$ cat src/rtl/ccu_cmd_queue.sv
// Command FIFO feeding the CCU: it queues host opcodes and issues them one at a time,
// holding each until ccu_done. Define CMDQ_LEVEL_EN to expose the entry count on `level`.
module ccu_cmd_queue #(
  parameter int          DEPTH    = 8,
  parameter logic [7:0]  NOP_CODE = 8'h00
) (
  input  logic                     clk,
  input  logic                     rst_n,
  input  logic                     flush,
  input  logic                     in_valid,
  input  logic [7:0]               in_data,
  output logic                     in_ready,
  output logic [7:0]               cmd,
  output logic                     cmd_valid,
  input  logic                     ccu_done,
  output logic                     busy
`ifdef CMDQ_LEVEL_EN
  ,
  output logic [$clog2(DEPTH):0]   level
`endif
);

  localparam int AW = $clog2(DEPTH);
  localparam logic [AW:0] FULL_CNT = (AW+1)'(DEPTH);

  localparam logic [0:0] IDLE = 1'b0;
  localparam logic [0:0] BUSY = 1'b1;

  logic [7:0]    mem [DEPTH];
  logic [AW-1:0] wr_ptr, rd_ptr;
  logic [AW:0]   count;
  logic [0:0]    state;
  logic          push, pop;

  assign in_ready = (count != FULL_CNT);
  assign busy     = (state == BUSY);

  // The registered count gates issue, so an entry pushed this cycle is only issuable next edge.
  assign push = in_valid && in_ready && !flush;
  assign pop  = !flush && (count != '0) && ((state == IDLE) || ccu_done);

  always_ff @(posedge clk) begin
    if (push) mem[wr_ptr] <= in_data;
  end

  always_ff @(posedge clk or negedge rst_n) begin
    if (!rst_n) begin
      wr_ptr    <= '0;
      rd_ptr    <= '0;
      count     <= '0;
      state     <= IDLE;
      cmd       <= NOP_CODE;
      cmd_valid <= 1'b0;
    end else if (flush) begin
      wr_ptr    <= '0;
      rd_ptr    <= '0;
      count     <= '0;
      state     <= IDLE;
      cmd       <= NOP_CODE;
      cmd_valid <= 1'b0;
    end else begin
      if (push) wr_ptr <= wr_ptr + 1'b1;
      if (pop)  rd_ptr <= rd_ptr + 1'b1;
      case ({push, pop})
        2'b10:   count <= count + 1'b1;
        2'b01:   count <= count - 1'b1;
        default: count <= count;
      endcase
      cmd_valid <= pop;
      if (pop) begin
        cmd   <= mem[rd_ptr];
        state <= BUSY;
      end else if (state == BUSY && ccu_done) begin
        state <= IDLE;
      end
    end
  end

`ifdef CMDQ_LEVEL_EN
  assign level = count;
`endif

endmodule

$ cat config.mk
export PLATFORM = ihp-sg13g2
export DESIGN_NAME = ccu_cmd_queue
export DESIGN_NICKNAME = d
export VERILOG_FILES = /design/src/rtl/ccu_cmd_queue.sv
export SDC_FILE = /design/constraint.sdc
export NUM_CORES = 1
export LEC_CHECK = 0
export BUFFER_PORTS_ARGS = -buffer_cell sg13g2_buf_2
export CAP_MARGIN = 5
export CORE_UTILIZATION = 40
export CTS_BUF_LIST = sg13g2_buf_8 sg13g2_buf_16
export DETAILED_ROUTE_END_ITERATION = 16
export PLACE_DENSITY = 0.69
export RECOVER_POWER = 25
export SYNTH_ARGS = -nofsm -noshare
export SYNTH_HDL_FRONTEND = slang
export SYNTH_SLANG_ARGS = --single-unit
$ cat constraint.sdc
create_clock -name clk -period 2.71 [get_ports clk]
set_input_delay 0.271 -clock clk [delete_from_list [all_inputs] [get_ports clk]]
set_output_delay 0.271 -clock clk [all_outputs]
set_load 0.05 [all_outputs]
# After elaboration in Yosys (flattened, before gate mapping)
# Memory sizes are Yosys's and may differ from the RTL's.
# Index checks and enable logic that the tools add are counted.
# Widths: inputs -> output; s select.
# word_totals
mem_bits_rw	64
output_inout_bits	11
input_bits	13
n_memories	1
register_bits	20
# memory_table
memory	depth	word_bits	rd	rd_ports_with_merged_regs	write_ports	line_no	rtl
mem	8	8	1	0	1	29	logic [7:0] mem [DEPTH];
# classes
n_mux	14
addsub	4
n_eq_ne	3
n_reduce_logical	12
bitwise_logic	1
# op_table
op	n
$mux 8	2
$mux 3	4
$pmux 4 s2	1
$add 3x1->3 const B	2
$mux 1	6
$reduce_bool 3->1	2
$logic_and 1x1->1	5
$add 4x1->4 const B	1
$mux 4	1
$ne 4x4->1 const B	1
$reduce_bool 2->1	2
$reduce_bool 4->1	1
$sub 4x1->4 const B	1
$eq 2x1->1 const B	1
$eq 2x2->1 const B	1
$logic_not 1->1	1
$logic_or 1x1->1	1
$not 1->1	1

# Logic depth before layout (Yosys ltp)
# logic_depth
ltp_word	6
ltp_mapped	6
depth_no_buf	4

# Least setup slack after synthesis
# OpenSTA, ideal clock, no wires.
# synth_timing
path_type	input-to-reg
start	input in_valid
end	memory mem[0][0]
arrival_time_ps	1072
path_buffers	1
slack_ps	1516
path_stages	4
path_cell_list	buf_4 -> o21ai_1 -> nor4_2 -> mux2_1
# synth_via
elab_chain_len	4
# synth_lines
item	line_no	rtl
start, declared	10	input logic in_valid,
$logic_and 1x1->1 (2 in a row)	39	assign push = in_valid && in_ready && !flush;
$mux 1	43	if (push) mem[wr_ptr] <= in_data;
$mux 1 (not written as such)	43	
end, declared	29	
# Every way passes these cells.

# Final worst setup path
# layout_timing
start	register count[3]
end	memory mem[5][4]
# layout_via
elab_chain_len	5
# layout_lines
item	line_no	rtl
start, declared	31	logic [AW:0] count;
start signal, assigned	65	2'b10: count <= count + 1'b1;
start signal, assigned	66	2'b01: count <= count - 1'b1;
start signal, assigned	67	default: count <= count;
$ne 4x4->1	35	assign in_ready = (count != FULL_CNT);
$logic_and 1x1->1 (2 in a row)	39	
$mux 1	43	
$mux 1 (not written as such)	43	
# Every way passes these cells.

==> results.cfg <==
[clock_network]
cts_setup_buffers = 0
cts_tree = built
cts.clk_slew.worst_paths_ns = 0.03
htreeDepth = 4
clk_latency_ns = 0.29
root_buffer = buf_8
clock_sinks = 84
clock_path_buffers = 2
cts-resized-gates = 0
cts_buffers = 17
cts_hold_buffers = 0

[timing]
slew_violations = 0
whs_ns = 0.166
worst_pin_slew_ns = 0.807
fanout_violations = 1
grt_setup_unrepaired = false
skew_ns = 0.00309
finalHoldViolCount = 0
clock.fmax_mhz = 595
fin_tns_setup_ns = 0
timing.final.crit_share_pct = 62.1
period_minus_slack_ns = 1.68
slew_headroom_pct = 67.8
setup_viol = 0

[critical_path]
rrSetupSlack_ns = 1.03
worstPathArrival_ns = 1.85
required_ns = 2.88
crit_path_max_fanout = 8
worstRegToRegCells = 4
cp-start-kind = flop
reg2reg_to = mem[5][4]$_DFFE_PP_
path_class = flop to flop
crit_start = count[3]$_DFFE_PN0P_
r2r_start = count[3]$_DFFE_PN0P_
critPathCaptureType = flop

[placement]
dp_hpwl_um = 8140
portBuffers = 23
place_inst = 380
gp_congestion = 0.453

[yosys]
synth_seq_cells = 84
netlist_instances = 296
yosys_warnings = 1
ys_seq_area_share_pct = 57.0
avgSynthCellArea_um2 = 24.4
ys_types = 31
synth_area_um2 = 7220
synth-main-ff-cell = dfrbpq_1

[min_path]
hold_depth = 2
hold_path_startpoint = flush
holdPathEnd = busy$_DFFE_PN0P_
hold_path_class = input port to flop

[floorplan]
initial_utilization_pct = 40.7
die_area_um2 = 28700
fp.dieH_um = 169
num_tap_cells = 0
ios = 24
coreArea_um2 = 17700
dieWidth_um = 169
rows = 35

[detailed_routing]
drc = 0
route.metal3.wl_um = 5370
dr_wl_metal4_um = 108
route.top_layer_used = Metal4
routed_wl_um = 11400
avgViaCountPerCell = 6.07
routedWlPerCell_um = 28.0
via_count = 2484
drtIter0Drc = 136
ant_nets = 0
wl_metal2_um = 5960
drt_first_pass_iters = 4

[job]
cap_violations = 0

[power]
powerDensity_nw_per_um2 = 473
vdd_drop_max_mv = 3.25
power.leakage_nw = 626

[outcome]
status = complete, but fails checks
violations = max-fanout violations

[global_routing]
grt_max_degree = 17
grt_usage_pct = 5.80
gr-total-overflow = 0
antenna_found_initial = 0
grt_pass1_vias = 2707
grt_pass1_wl_um = 18200

[layout]
fin_nets = 412
drive_above_1_share_pct = 8.80
fin_cells = 409
n_antenna_cell = 0
area_growth_pct = 19.1
flip-flops by register name (all words and copies together), names as in the netlist:
| signal | count |
|---|---|
| count | 4 |
| cmd | 8 |
| busy | 1 |
| mem | 64 |
| wr_ptr | 3 |
| cmd_valid | 1 |
| rd_ptr | 3 |
metal layers:
metal | track usage [%] | vias up
Metal2 | 14.0 | 1137
Metal4 | 0 | 0
Metal1 | - | 1322
Metal5 | 0 | -
Metal3 | 9.60 | 25
worst max-delay path by stage:
| stage | to | cells past startpoint |
|---|---|---|
| 5_1_grt | mem[5][4]$_DFFE_PP_ | 4 |
| 2_1_floorplan | mem[0][0]$_DFFE_PP_ | 4 |
| 3_5_place_dp | mem[5][4]$_DFFE_PP_ | 5 |
| 6_report | mem[5][4]$_DFFE_PP_ | 4 |
| 4_1_cts | mem[5][4]$_DFFE_PP_ | 4 |
| 3_3_place_gp | mem[5][1]$_DFFE_PP_ | 5 |
kinds of logic after synthesis:
logic type      Yosys count  synth area share [%]
compound gates           41                  5.43
xor+xnor                  4                 0.804
buf+inv                  28                  3.82
flops                    84                  57.0
mux                      81                  24.8
other cells               1                 0.101
simple gates             57                  8.04
stage by stage:
step	power, W	setup WS (ns)	util [%]	instance area (um2)
floorplan	0.00262	1.52	-	7670
global placement	0.00278	1.04	44.0	7800
detailed placement	0.00280	0.992	44.0	7800
CTS	0.00410	1.00	48.6	8610
global route	0.00421	0.902	48.5	8590
finish	0.00407	1.03	48.5	8590
critical path: stages, from the launching register on:
cell,delay [ns]
dfrbpq_1,0.23
buf_1,0.18
a21oi_2,0.17
nand4_1,0.70
mux2_1,0.28
report_power, final:
part	total (W)	switching (W)	internal, W
clock	0.00130	0.000403	0.000896
sequential	0.00208	0.0000896	0.00200
combinational	0.000681	0.000367	0.000314
cells in the mapped netlist (4+ instances only):
cell type  count  area share [%]
nor3_1         7            0.88
and2_1         9             1.1
a21oi_1       23             2.9
buf_1          7            0.70
buf_2          7            0.88
buf_4          6             1.2
inv_1          6            0.45
dfrbpq_1      84              57
nand2_1        6            0.60
xnor2_1        4            0.80
nor2_1        11             1.1
o21ai_1       14             1.8
mux4_1        16             8.4
mux2_1        65              16
layout make-up:
type	instances	area, um2
clock buffers	17	749
clock inverters	12	65.3
fillers	976	9120
inverters	7	50.8
multi-input cells	183	2820
flip-flops and latches	84	4120
tie cells	64	464
repair buffers	42	330
cell usage in the layout, fill, tap and decap left out:
| cell | synthesis | routed |
|---|---|---|
| and2_1 | 9 | 9 |
| nor3_1 | 7 | 7 |
| nand4_1 | 3 | 3 |
| or4_1 | 3 | 3 |
| tiehi | 1 | 64 |
| or3_1 | 1 | 1 |
| and3_1 | 1 | 1 |
| mux2_1 | 65 | 65 |
| nor4_2 | 3 | 3 |
| a21oi_2 | 1 | 1 |
| a21o_1 | 1 | 1 |
| buf_16 | 0 | 16 |
| nor2b_1 | 2 | 2 |
| nand2b_1 | 1 | 1 |
| mux4_1 | 16 | 16 |
| nand3b_1 | 2 | 2 |
| nand2_1 | 6 | 6 |
| o21ai_1 | 14 | 14 |
| buf_2 | 7 | 14 |
| xnor2_1 | 4 | 4 |
| nor2_1 | 11 | 11 |
| and4_1 | 3 | 3 |
| inv_1 | 6 | 18 |
| inv_8 | 1 | 1 |
| a221oi_1 | 2 | 2 |
| buf_1 | 7 | 28 |
| a21oi_1 | 23 | 23 |
| buf_8 | 1 | 1 |
| or2_1 | 3 | 3 |
| nor4_1 | 2 | 2 |
| dfrbpq_1 | 84 | 84 |
No activity file was read; power rests on OpenSTA's default activity.
